File: config.mk
export PLATFORM = ihp-sg13g2
export DESIGN_NAME = i2s_rx_sync
export DESIGN_NICKNAME = d
export VERILOG_FILES = /design/src/rtl/i2s_rx_sync_pkg.sv /design/src/rtl/i2s_pin_sync.sv /design/src/rtl/i2s_rx_sync.sv
export SDC_FILE = /design/constraint.sdc
export NUM_CORES = 1
export LEC_CHECK = 0
export BUFFER_PORTS_ARGS = -buffer_cell sg13g2_buf_2
export CORE_MARGIN = 35
export CORE_UTILIZATION = 55
export CTS_BUF_LIST = sg13g2_buf_8
export CTS_CLUSTER_DIAMETER = 120
export DETAILED_ROUTE_END_ITERATION = 16
export PLACE_DENSITY = 0.76
export REMOVE_ABC_BUFFERS = 1
export SYNTH_ARGS = -nofsm -noshare
export SYNTH_HDL_FRONTEND = slang
export SYNTH_SLANG_ARGS = --single-unit
File: constraint.sdc
create_clock -name clk -period 2.5 [get_ports clk]
set_input_delay 0 -clock clk [delete_from_list [all_inputs] [get_ports clk]]
set_output_delay 0 -clock clk [all_outputs]
set_load 0.05 [all_outputs]
File: src/rtl/i2s_rx_sync_pkg.sv
// Shared definitions for the I2S ADC-path receiver: default sample width and channel encoding.
package i2s_rx_sync_pkg;

    localparam int BITSIZE_DEF = 16;

    typedef enum logic {
        CH_LEFT  = 1'b0,
        CH_RIGHT = 1'b1
    } chan_e;

endpackage

File: src/rtl/i2s_pin_sync.sv
// Multi-stage synchroniser for one asynchronous I2S pin into the clk domain.
module i2s_pin_sync #(
    parameter int SYNC_STAGES = 2
) (
    input  logic clk,
    input  logic rst,
    input  logic din,
    output logic dout
);

    logic [SYNC_STAGES-1:0] sync_q;
    logic [SYNC_STAGES-1:0] sync_d;

    always_comb begin
        sync_d = {sync_q[SYNC_STAGES-2:0], din};
    end

    always_ff @(posedge clk or posedge rst) begin
        if (rst) begin
            sync_q <= '0;
        end else begin
            sync_q <= sync_d;
        end
    end

    assign dout = sync_q[SYNC_STAGES-1];

endmodule

File: src/rtl/i2s_rx_sync.sv
// I2S (Philips) receiver: oversamples BCLK/LRCLK/SDATA, deserialises left/right words and
// presents each stereo pair on a valid/ready interface with overrun and short-slot flags.
module i2s_rx_sync
    import i2s_rx_sync_pkg::*;
#(
    parameter int BITSIZE     = BITSIZE_DEF,
    parameter int SYNC_STAGES = 2
) (
    input  logic               clk,
    input  logic               rst,
    input  logic               bclk,
    input  logic               lrclk,
    input  logic               sdata,
    output logic [BITSIZE-1:0] left_chan,
    output logic [BITSIZE-1:0] right_chan,
    output logic               valid,
    input  logic               ready,
    output logic               overrun,
    output logic               frame_err
);

    localparam int CW = $clog2(BITSIZE + 1);
    localparam logic [CW-1:0] CNT_MAX = CW'(BITSIZE);

    logic bclk_s;
    logic lrclk_s;
    logic sdata_s;

    // All three pins use identical chains so they stay mutually aligned after synchronisation.
    i2s_pin_sync #(.SYNC_STAGES(SYNC_STAGES)) u_sync_bclk (
        .clk (clk),
        .rst (rst),
        .din (bclk),
        .dout(bclk_s)
    );

    i2s_pin_sync #(.SYNC_STAGES(SYNC_STAGES)) u_sync_lrclk (
        .clk (clk),
        .rst (rst),
        .din (lrclk),
        .dout(lrclk_s)
    );

    i2s_pin_sync #(.SYNC_STAGES(SYNC_STAGES)) u_sync_sdata (
        .clk (clk),
        .rst (rst),
        .din (sdata),
        .dout(sdata_s)
    );

    logic               bclk_d_q,     bclk_d_d;
    chan_e              lr_prev_q,    lr_prev_d;
    logic [CW-1:0]      cnt_q,        cnt_d;
    logic [BITSIZE-1:0] shreg_q,      shreg_d;
    logic               locked_q,     locked_d;
    logic               left_ok_q,    left_ok_d;
    logic [BITSIZE-1:0] left_hold_q,  left_hold_d;
    logic [BITSIZE-1:0] left_chan_q,  left_chan_d;
    logic [BITSIZE-1:0] right_chan_q, right_chan_d;
    logic               valid_q,      valid_d;
    logic               overrun_q,    overrun_d;
    logic               frame_err_q,  frame_err_d;

    logic               rise;
    logic               boundary;
    logic               load;
    logic [CW-1:0]      cnt_next;
    logic [BITSIZE-1:0] sh_next;
    logic [BITSIZE-1:0] word;

    always_comb begin
        bclk_d_d     = bclk_s;
        lr_prev_d    = lr_prev_q;
        cnt_d        = cnt_q;
        shreg_d      = shreg_q;
        locked_d     = locked_q;
        left_ok_d    = left_ok_q;
        left_hold_d  = left_hold_q;
        left_chan_d  = left_chan_q;
        right_chan_d = right_chan_q;
        valid_d      = valid_q;
        overrun_d    = 1'b0;
        frame_err_d  = 1'b0;
        load         = 1'b0;

        rise     = bclk_s & ~bclk_d_q;
        boundary = rise & (lrclk_s != lr_prev_q);

        sh_next  = shreg_q;
        cnt_next = cnt_q;
        if (rise && (cnt_q < CNT_MAX)) begin
            sh_next  = {shreg_q[BITSIZE-2:0], sdata_s};
            cnt_next = cnt_q + 1'b1;
        end
        // Left-justify so a short slot keeps its MSBs in place with zero-filled LSBs.
        word = sh_next << (CNT_MAX - cnt_next);

        if (rise) begin
            lr_prev_d = chan_e'(lrclk_s);
            shreg_d   = sh_next;
            cnt_d     = cnt_next;
        end

        if (boundary) begin
            cnt_d    = '0;
            shreg_d  = '0;
            locked_d = 1'b1;
            if (locked_q) begin
                if (lr_prev_q == CH_LEFT) begin
                    left_hold_d = word;
                    left_ok_d   = 1'b1;
                    frame_err_d = (cnt_next < CNT_MAX);
                end else if (left_ok_q) begin
                    load        = 1'b1;
                    frame_err_d = (cnt_next < CNT_MAX);
                end
            end
        end

        if (load) begin
            left_chan_d  = left_hold_q;
            right_chan_d = word;
            valid_d      = 1'b1;
            overrun_d    = valid_q & ~ready;
        end else if (valid_q && ready) begin
            valid_d = 1'b0;
        end
    end

    always_ff @(posedge clk or posedge rst) begin
        if (rst) begin
            bclk_d_q     <= 1'b0;
            lr_prev_q    <= CH_LEFT;
            cnt_q        <= '0;
            shreg_q      <= '0;
            locked_q     <= 1'b0;
            left_ok_q    <= 1'b0;
            left_hold_q  <= '0;
            left_chan_q  <= '0;
            right_chan_q <= '0;
            valid_q      <= 1'b0;
            overrun_q    <= 1'b0;
            frame_err_q  <= 1'b0;
        end else begin
            bclk_d_q     <= bclk_d_d;
            lr_prev_q    <= lr_prev_d;
            cnt_q        <= cnt_d;
            shreg_q      <= shreg_d;
            locked_q     <= locked_d;
            left_ok_q    <= left_ok_d;
            left_hold_q  <= left_hold_d;
            left_chan_q  <= left_chan_d;
            right_chan_q <= right_chan_d;
            valid_q      <= valid_d;
            overrun_q    <= overrun_d;
            frame_err_q  <= frame_err_d;
        end
    end

    assign left_chan  = left_chan_q;
    assign right_chan = right_chan_q;
    assign valid      = valid_q;
    assign overrun    = overrun_q;
    assign frame_err  = frame_err_q;

endmodule
# After elaboration in Yosys (flattened, before gate mapping)
# Cells that the tools add are included.
[word_totals]
regBits = 82
inputBits = 6
elab_cells = 49
[classes]
addsub = 2
order_cmp = 2
eq_ne = 1
shifts = 1
n_mux = 17
bitwise = 6
reduce_logical = 5
[ops]
columns = ["operator", "count"]
rows = [
  ["2-to-1 mux 16 bit", 3],
  ["<< shifter 16 x 5 -> 16 bit", 1],
  ["2-to-1 mux 5 bit", 3],
  ["2-to-1 mux 1 bit", 11],
  ["< comparator 5 bit (second input constant)", 2],
  ["adder 5 x 1 -> 5 bit (second input constant)", 1],
  ["subtractor 5 bit (first input constant)", 1],
  ["nonzero test 2 bit", 2],
  ["AND 1 bit", 3],
  ["NOT 1 bit", 3],
  ["AND reduction 3 bit", 1],
  ["logical AND 1 bit", 2],
  ["!= test 1 bit", 1],
]

# Longest topological paths before layout
# Gate-level depths: netlist of run 1.
[logic_depth]
depth_word = 9
ltp_mapped = 10
mapped_depth_nobuf = 7

# Modules after synthesis
# Synthesis of run 1 repeated with hierarchy kept, for this count alone.
[hier_totals]
cells_unflattened = 481
area_unflattened_um2 = 8310.6
[modules_own_cells]
columns = ["mod", "instances", "cells_each", "area_per_inst_um2"]
rows = [
  ["i2s_rx_sync", 1, 472, 7994.9],
  ["i2s_pin_sync", 3, 3, 105.2],
]

# Worst setup path before layout of run 1
# Ideal clock, no wire load.
[synth_timing]
kind = "reg-to-reg"
start = "register u_sync_bclk.sync_q[1]"
end = "register left_hold_q[14]"
setup_time_ps = 124
arrival_ps = 1161
required_time_ps = 2376
path_slack_ps = 1216
path_stages_with_launch = 9
n_path_buf = 1
cell_sequence = "dfrbpq_1 -> nor2b_1 -> buf_4 -> a21oi_2 -> nor2_1 -> mux2_1 -> a221oi_1 -> a22oi_1 -> a21oi_1"
[synth_via]
elab_chain_cells = 5
elab_cells_between_ends = 8
[synth_lines]
columns = ["element", "line", "text"]
rows = [
  ["from (decl)", "i2s_pin_sync.sv:11", "logic [SYNC_STAGES-1:0] sync_q;"],
  ["from (signal assigned)", "i2s_pin_sync.sv:22", "sync_q <= sync_d;"],
  ["AND 1 bit *", "i2s_rx_sync.sv:86", "rise = bclk_s & ~bclk_d_q;"],
  ["logical AND 1 bit", "i2s_rx_sync.sv:91", "if (rise && (cnt_q < CNT_MAX)) begin"],
  ["2-to-1 mux 5 bit", "i2s_rx_sync.sv:91", ""],
  ["subtractor 5 bit", "i2s_rx_sync.sv:96", "word = sh_next << (CNT_MAX - cnt_next);"],
  ["<< shifter 16 x 5 -> 16 bit", "i2s_rx_sync.sv:96", ""],
  ["to (signal assigned)", "i2s_rx_sync.sv:151", "left_hold_q <= left_hold_d;"],
  ["to (decl)", "i2s_rx_sync.sv:57", "logic [BITSIZE-1:0] left_hold_q, left_hold_d;"],
]
# Every way passes the cells marked *; elsewhere a longest branch is shown, timed or not.
# A chain may end at the register's enable or synchronous reset.

# Final worst setup path of run 1
[layout_timing]
start = "register cnt_q[0]"
end = "register left_hold_q[15]"
[layout_via]
elab_chain_cells = 5
elab_cells_between_ends = 7
[layout_lines]
columns = ["element", "line", "text"]
rows = [
  ["from (decl)", "i2s_rx_sync.sv:53", "logic [CW-1:0] cnt_q, cnt_d;"],
  ["from (signal assigned)", "i2s_rx_sync.sv:147", "cnt_q <= cnt_d;"],
  ["< comparator 5 bit", "i2s_rx_sync.sv:91", ""],
  ["logical AND 1 bit", "i2s_rx_sync.sv:91", ""],
  ["2-to-1 mux 5 bit", "i2s_rx_sync.sv:91", ""],
  ["subtractor 5 bit", "i2s_rx_sync.sv:96", ""],
  ["<< shifter 16 x 5 -> 16 bit *", "i2s_rx_sync.sv:96", ""],
]
# Marked as above.

==> metrics.md, run 1 <==
| Metric | Value |
|---|---|
| GR Util Metal2 | `0.147` |
| Fillers | `753` |
| Reg2Reg Setup Slack | `690 ps` |
| Layout Skew | `between 4 and 5 ps` |
| Fin crit period | `roughly 1800 ps` |
| Global Route Usage Sum | `0.0621` |
| Post-place instance area | `just under 0.009 mm2` |
| Max Clock Freq | `551 MHz` |
| Share of power burned in the clock network | `0.257` |
| Synthesized instance count | `505` |
| Reg-to-reg critical path endpoint | `left_hold_q[15]$_DFFE_PP0P_` |
| Cell Pwr Density | `359 mW/mm2` |
| PortBufs | `40` |
| Endpoints failing setup | `0` |
| Vias in the first global route | `approximately 4.1k` |
| Routability congestion estimate from global placement | `about 0.52` |
| Clock slew at reported path FFs | `around 30 ps` |
| Clock Tree Buf Depth | `2` |
| Total power | `roughly 3400 uW` |
| Unrepaired setup endpoints after global routing | `false` |
| Crit end category | `flip-flop` |
| Yosys warning count | `1` |
| Critical Path Start Type | `flip-flop` |
| Die height | `194 um` |
| Post-CTS setup buffer count | `0` |
| Final ANT Viol Nets | `0` |
| Worst Setup Slack, final | `686 ps` |
| Cell repeated most along the worst path | `buf_1` |
| Proportion of layout cells with a drive suffix above 1 | `0.113` |
| Synth Area per Inst | `16.8 um2` |
| Sw Share | `0.218` |
| Max Fanout on Critical Path | `8` |
| H-Tree Depth | `4` |
| RR Startpoint | `cnt_q[0]$_DFFE_PP0P_` |
| Max-fanout violation count | `1` |
| Slew HR | `0.838` |
| Leakage Power | `between 0.4 and 0.5 uW` |
| CTS tree | `done` |
| Clock root buffer | `buf_8` |
| Wire per inst | `a little under 30 um` |
| DRC viols | `0` |
| Post-DP HPWL | `roughly 14000 um` |
| Total Nets Final | `between 500 and 600` |
| Sequential element share of the synthesized area | `0.474` |
| Most used routing layer | `Metal2` |
| Seq pwr share | `0.592` |
| GRT overflow | `0` |
| #FFs+latches synth | `a little over 80` |
| Pin slew with the least headroom to its limit | `about 410 ps` |
| Failing checks | `max-fanout violations` |
| Drt initial violations | `around 320` |
| Place WS | `approximately 770 ps` |
| Fin. Hold Viols | `0` |
| Slowest library cell on the worst path | `dfrbpq_1` |
| Int Pwr | `between 2000 and 3000 uW` |
| Post-DR vias/cell | `roughly 7` |
| First-pass GRT wire length | `~27000 um` |
| Cts bufs inserted | `17` |
| Initial antenna violation count | `0` |
| Core Region | `between 0.01 and 0.015 mm2` |
| DIE AREA | `approximately 0.038 mm2` |
| Worst EP arrival | `1920 ps` |
| Detailed Routing Iterations Pass 1 | `5` |
| Critical path depth | `10` |
| Clock Latency Late Sink | `230 ps` |
| CTS sink count | `82` |
| Metal4 usage | `0.00318` |
| Die width | `approximately 190 um` |
| Combinational power share | `0.151` |
| Antenna diodes | `0` |
| Slew Limit Fails | `0` |
| Tap cells | `0` |
| Top delay family on crit path | `buffers and inverters` |
| Starting density of the core | `0.566` |
| Fin crit share | `0.726` |
| Critical Path RT | `approximately 2600 ps` |
| Worst hold path type | `input port to asynchronous set/reset pin` |
| Setup TNS | `0 ps` |
| Final instance area | `around 0.0094 mm2` |
| Most frequent cells in the layout | `dfrbpq_1, buf_1, mux2_1, inv_1, buf_2` |
| Vias | `around 4.2k` |
| Crit path cell chain | `buf_1 > buf_1 > inv_1 > buf_1 > o21ai_1 > nand2_1 > nand3_1 > a221oi_1 > a22oi_1 > a21oi_1` |
| IO Count | `41` |
| NetSw | `approximately 730 uW` |
| Commonest non-fill, non-tap cell in the layout | `dfrbpq_1` |
| Worst Setup SP | `cnt_q[0]$_DFFE_PP0P_` |
| Worst Hold Margin | `between 80 and 90 ps` |
| CP bufs+invs | `4` |
| Crit path largest cell delay | `between 200 and 300 ps` |
| Metal3 Use GR | `0.103` |
| Synthesis-to-layout area growth | `10.4%` |
| Type of the worst setup path | `flip-flop to flip-flop` |
| FP Rows | `32` |
| Post-Syn Area | `0.00848 mm2` |
| Yosys cell types | `33` |
| Status | `complete, but fails checks` |
| Max-cap violations | `0` |
| Cell count of the worst reg-to-reg path | `10` |
| Largest net degree at the start of global routing | `17` |
| Peak supply drop | `~7.5 mV` |
| Routed WL | `approximately 18000 um` |
-- power groups by stage --
stage | clock network, uW | logic [uW] | registers (uW)
3_5_place_dp | 0 | 501 | 2010
6_report | 864 | 507 | 1990
4_1_cts | 883 | 508 | 1990
5_1_grt | 933 | 541 | 2000
3_3_place_gp | 0 | 494 | 2000
2_1_floorplan | 0 | 197 | 2150
-- metal layers --
layer / part of all wire / routed length [um]
Metal2: 0.45 / 7950
Metal3: 0.47 / 8180
Metal4: 0.080 / 1400
Metal5: 0.0017 / 29
-- registers in the layout (all words and copies together) (netlist names), 2 cells and up --
register / cells
u_sync_lrclk.sync_q: 2
u_sync_sdata.sync_q: 2
u_sync_bclk.sync_q: 2
right_chan: 16
left_hold_q: 16
left_chan: 16
cnt_q: 5
shreg_q: 16
-- layout make-up --
cell class / instances / area, um2 / share of cell area
multi-input combinational: 343 / 3820 / 0.408
clock inverter: 14 / 76.2 / 0.00814
inverter: 28 / 152 / 0.0163
sequential: 82 / 4020 / 0.429
timing repair buffer: 107 / 894 / 0.0955
clock buffer: 17 / 401 / 0.0428
-- metrics by stage --
stage                util  instances
floorplan               -        453
global placement    0.589        556
detailed placement  0.589        556
CTS                 0.625        591
global route        0.625        591
finish              0.625        591
-- synthesized netlist by cell type, drive strengths merged --
master  count  area [um2]
a21o       13         167
a21oi      40         379
a221oi     15         218
a22oi      32         347
and2       11        99.8
and3        3        38.1
and4        1        14.5
buf        52         488
dfrbpq     82        4020
inv        28         152
mux2       54         980
mux4        2        76.2
nand2      29         218
nand2b     13         118
nand3      10        90.7
nand3b      3        38.1
nand4       2        21.8
nor2       37         272
nor2b      15         140
nor3       10        90.7
nor4        4        43.5
o21ai      37         336
or2         7        63.5
or4         1        14.5
xnor2       3        43.5
xor2        1        14.5
-- cell families (layout without fill, tap and decap cells) --
| logic type | after synthesis | count (layout) | share of synthesized area |
|---|---|---|---|
| AO/OA/AOI/OAI | 137 | 137 | 0.171 |
| XOR/XNOR | 4 | 4 | 0.00685 |
| buffers and inverters | 80 | 166 | 0.0755 |
| flip-flops | 82 | 82 | 0.474 |
| multiplexers | 56 | 56 | 0.125 |
| AND/OR/NAND/NOR | 146 | 146 | 0.149 |
-- worst max-delay path by stage --
| stage | slack [ps] | to |
|---|---|---|
| global placement | 810 | left_hold_q[15]$_DFFE_PP0P_ |
| detailed placement | 770 | left_hold_q[15]$_DFFE_PP0P_ |
| finish | 690 | left_hold_q[15]$_DFFE_PP0P_ |
| global route | 580 | left_hold_q[15]$_DFFE_PP0P_ |
| CTS | 760 | left_hold_q[15]$_DFFE_PP0P_ |
| floorplan | 40 | left_chan[0]$_DFFE_PP0P_ |
-- repair_timing --
| action | 4_1_cts | 5_1_grt |
|---|---|---|
| resized for setup | 0 | 0 |
| hold buffers | 4 | 0 |
| hold endpoints to repair | 5 | 0 |
(Power assumes the default switching activity.)
==> run 2, diff against run 1 <==
- ABC_AREA: unset -> 1
- CORE_UTILIZATION: 55 -> 54
- PLACE_DENSITY: 0.76 -> 0.79
- clock period: 2.5 -> 1.5 ns (I/O delays scaled with it)
==> run 2 against run 1 <==
Effect of this change:
- the run ends with max-fanout violations, negative setup slack unresolved
- non-clock buffer count increased by 47
- synthesized cell count decreased by 0.99%
- sequential share of layout area decreased by 0.70 points
- area after synthesis decreased by 11%
- utilization increased by 8.6 points
- die area decreased by 5.8%
- global-route usage decreased by 0.72 points
- worst hold slack improved by 55 ps
- cell area increased by 1.7%
- clock power increased by 68%
- critical path type unchanged
- critical endpoint is now left_hold_q[2]$_DFFE_PP0P_
- largest cell class unchanged
==> metrics.md, run 2 <==
| Metric | Value |
|---|---|
| Unrepaired setup endpoints after global routing | `true` |
| Synth area leaders | `dfrbpq_1, nand2_1, mux2_1` |
| Routed WL | `15200 um (-14%)` |
| Endpoints failing setup | `31 (+31)` |
| Cell count of the worst reg-to-reg path | `15 (+5)` |
| Synth cell count leaders | `nand2_1, dfrbpq_1, nor2_1, inv_1, o21ai_1` |
| Fin. Hold Viols | `0 (unchanged)` |
| Largest area contributor in the netlist | `dfrbpq_1` |
| Synth Area per Inst | `15.2 um2 (-9.8%)` |
| Cell Pwr Density | `986 mW/mm2 (+170%)` |
| Largest net degree at the start of global routing | `17 (unchanged)` |
| Global Route Usage Sum | `0.0549 (-0.00720)` |
| Worst Setup Slack, final | `-106 ps (-792 ps)` |
| DIE AREA | `0.0355 mm2 (-5.8%)` |
| CTS tree | `done` |
| Die height | `188 um (-3.0%)` |
| Critical Path RT | `1600 ps (-1000 ps)` |
| Total Nets Final | `656 (+12%)` |
| Routability congestion estimate from global placement | `0.495 (-5.5%)` |
| Worst EP arrival | `1700 ps (-220 ps)` |
| Final ANT Viol Nets | `0 (unchanged)` |
| Initial antenna violation count | `0 (unchanged)` |
| Synthesized instance count | `500 (-0.99%)` |
| Crit end category | `flip-flop` |
| IO Count | `41 (unchanged)` |
| Post-DR vias/cell | `5.65 (-20%)` |
| Setup TNS | `-1630 ps (-1630 ps)` |
| Failing checks | `max-fanout violations, negative setup slack` |
| Max-cap violations | `0 (unchanged)` |
| Slowest library cell on the worst path | `dfrbpq_2` |
| Reg2Reg Setup Slack | `-110 ps (-790 ps)` |
| Slew HR | `0.907 (+0.0694)` |
| Commonest non-fill, non-tap cell in the layout | `nand2_1` |
| Clock root buffer | `buf_8` |
| Fin crit share | `1.07 (+0.345)` |
| Core Util, Final | `0.712 (+0.0864)` |
| Fin crit period | `1610 ps (-208 ps)` |
| #FFs+latches synth | `82 (unchanged)` |
| Fillers | `602 (-20%)` |
| Pin slew with the least headroom to its limit | `232 ps (-174 ps)` |
| Place WS | `-112 ps (-878 ps)` |
| Detailed Routing Iterations Pass 1 | `4 (-1)` |
| Reg-to-reg critical path endpoint | `left_hold_q[2]$_DFFE_PP0P_` |
| Leakage Power | `0.315 uW (-22%)` |
| GRT overflow | `0 (unchanged)` |
| FP Rows | `30 (-6.3%)` |
| Top delay family on crit path | `simple AND/OR/NAND/NOR gates` |
| Max Clock Freq | `623 MHz (+13%)` |
| Post-Syn Area | `0.00758 mm2 (-11%)` |
| Core Region | `0.0134 mm2 (-11%)` |
| Layout Skew | `13.4 ps (+8.86 ps)` |
| Vias in the first global route | `3664 (-11%)` |
| Max-fanout violation count | `1 (unchanged)` |
| Synthesis-to-layout area growth | `25.8%` |
| Max Fanout on Critical Path | `5 (-3)` |
| Crit path largest cell delay | `190 ps (-60 ps)` |
| Peak supply drop | `20.3 mV (+170%)` |
| DRC viols | `0 (unchanged)` |
| Proportion of layout cells with a drive suffix above 1 | `0.276 (+0.163)` |
| Clock slew at reported path FFs | `30 ps (about the same)` |
| Drt initial violations | `118 (-63%)` |
| Starting density of the core | `0.566 (about the same)` |
| RR Startpoint | `u_sync_bclk.sync_q[1]$_DFF_PP0_` |
| Most frequent cells in the layout | `nand2_1, dfrbpq_1, buf_1, buf_2, nand2_2` |
| Yosys warning count | `1 (unchanged)` |
| CP bufs+invs | `6 (+2)` |
| Vias | `3738 (-11%)` |
| Crit path cell chain | `inv_4 > nor3_2 > buf_2 > buf_1 > xor2_1 > a21oi_2 > nand2_2 > buf_1 > a21oi_1 > nor2_2 > buf_8 > inv_4 > nor2_2 > nand2_1 > o21ai_1` |
| Type of the worst setup path | `flip-flop to flip-flop` |
| Worst hold path type | `input port to asynchronous set/reset pin` |
| Worst Hold Margin | `143 ps (+54.8 ps)` |
| Tap cells | `0 (unchanged)` |
| Sequential element share of the synthesized area | `0.530 (+0.0565)` |
| Cts bufs inserted | `17 (unchanged)` |
| Critical Path Start Type | `flip-flop` |
| Yosys cell types | `25 (-24%)` |
| Slew Limit Fails | `0 (unchanged)` |
| Die width | `188 um (-3.0%)` |
| Status | `complete, but fails checks` |
| Most common cell in the netlist | `nand2_1` |
| Seq. cell area | `0.00402 mm2 (about the same)` |
| CTS sink count | `82 (unchanged)` |
| Synth top area share | `0.530 (+0.0565)` |
| First-pass GRT wire length | `22900 um (-15%)` |
| Most used DFF post-synth | `dfrbpq_1` |
| PortBufs | `40 (unchanged)` |
| H-Tree Depth | `4 (unchanged)` |
| Antenna diodes | `0 (unchanged)` |
| Multi-input logic area | `0.00336 mm2 (-12%)` |
| Total power | `9400 uW (+180%)` |
| Clock Tree Buf Depth | `2 (unchanged)` |
| Wire per inst | `22.9 um (-23%)` |
| Post-DP HPWL | `10900 um (-20%)` |
| Clock Latency Late Sink | `240 ps (about the same)` |
==> run 2: cell types whose count changed after synthesis, sizes merged, moves of 7 or more <==
cell / change
nand2: +184
mux2: -37
a22oi: -32
buf: -29
a21oi: -16
a221oi: -15
o21ai: -14
a21o: -13
nor2b: -13
nand3: +9
nor2: +8
nor3: -8
nand2b: -7
or2: -7
==> run 2: area by class of cell <==
type,instances,area share
repair buffers,154,0.155
flip-flops and latches,82,0.422
inverters,30,0.0196
multi-input cells,365,0.353
clock inverters,14,0.00800
clock buffers,17,0.0421
==> run 2: what timing repair did <==
action	4_1_cts	5_1_grt
gates resized for setup	41	52
setup buffers	13	13
hold endpoints to repair	5	0
pin swaps	12	27
hold buffers	4	0
setup endpoints to repair	30	49
==> run 2: per-stage QoR <==
stage,cell area [um2],std cells
3_5_place_dp,8390,601
3_3_place_gp,8390,601
2_1_floorplan,7310,477
5_1_grt,9530,662
4_1_cts,9220,649
6_report,9530,662
==> run 2: worst min-delay path: cells and delay by family <==
family,cells,cell delay [ps]
buffers and inverters,3,270
==> run 2: report_power, final <==
group | total (uW) | internal, uW | switching (uW)
sequential | 4100 | 3860 | 242
clock | 1450 | 853 | 599
combinational | 3850 | 1470 | 2380
total | 9400 | 6180 | 3220
==> run 2: routing by layer <==
layer | vias up | track usage | wire, um
Metal3 | 130 | 0.0860 | 6160
Metal4 | 0 | 0 | 810
Metal2 | 1658 | 0.139 | 8180
Metal1 | 1950 | - | -
Metal5 | - | 0 | 0
==> run 2: worst max-delay path by stage <==
| stage | startpoint | end | slack [ps] | cells after the start |
|---|---|---|---|---|
| final | u_sync_bclk.sync_q[1]$_DFF_PP0_ | left_hold_q[2]$_DFFE_PP0P_ | -110 | 15 |
| after global routing | u_sync_bclk.sync_q[1]$_DFF_PP0_ | right_chan[15]$_DFFE_PP0P_ | -230 | 15 |
| after CTS | u_sync_bclk.sync_q[1]$_DFF_PP0_ | right_chan[15]$_DFFE_PP0P_ | -60 | 15 |
| after detailed placement | u_sync_bclk.sync_q[1]$_DFF_PP0_ | left_hold_q[10]$_DFFE_PP0P_ | -110 | 15 |
| after global placement | u_sync_bclk.sync_q[1]$_DFF_PP0_ | left_hold_q[15]$_DFFE_PP0P_ | -50 | 15 |
| after floorplan | u_sync_bclk.sync_q[1]$_DFF_PP0_ | overrun$_DFF_PP0_ | -1240 | 9 |
==> run 2: cells by family after synthesis <==
logic type / share of synthesized area
flops: 0.530
mux: 0.0407
compound gates: 0.0577
xor+xnor: 0.0134
simple gates: 0.299
buf+inv: 0.0589
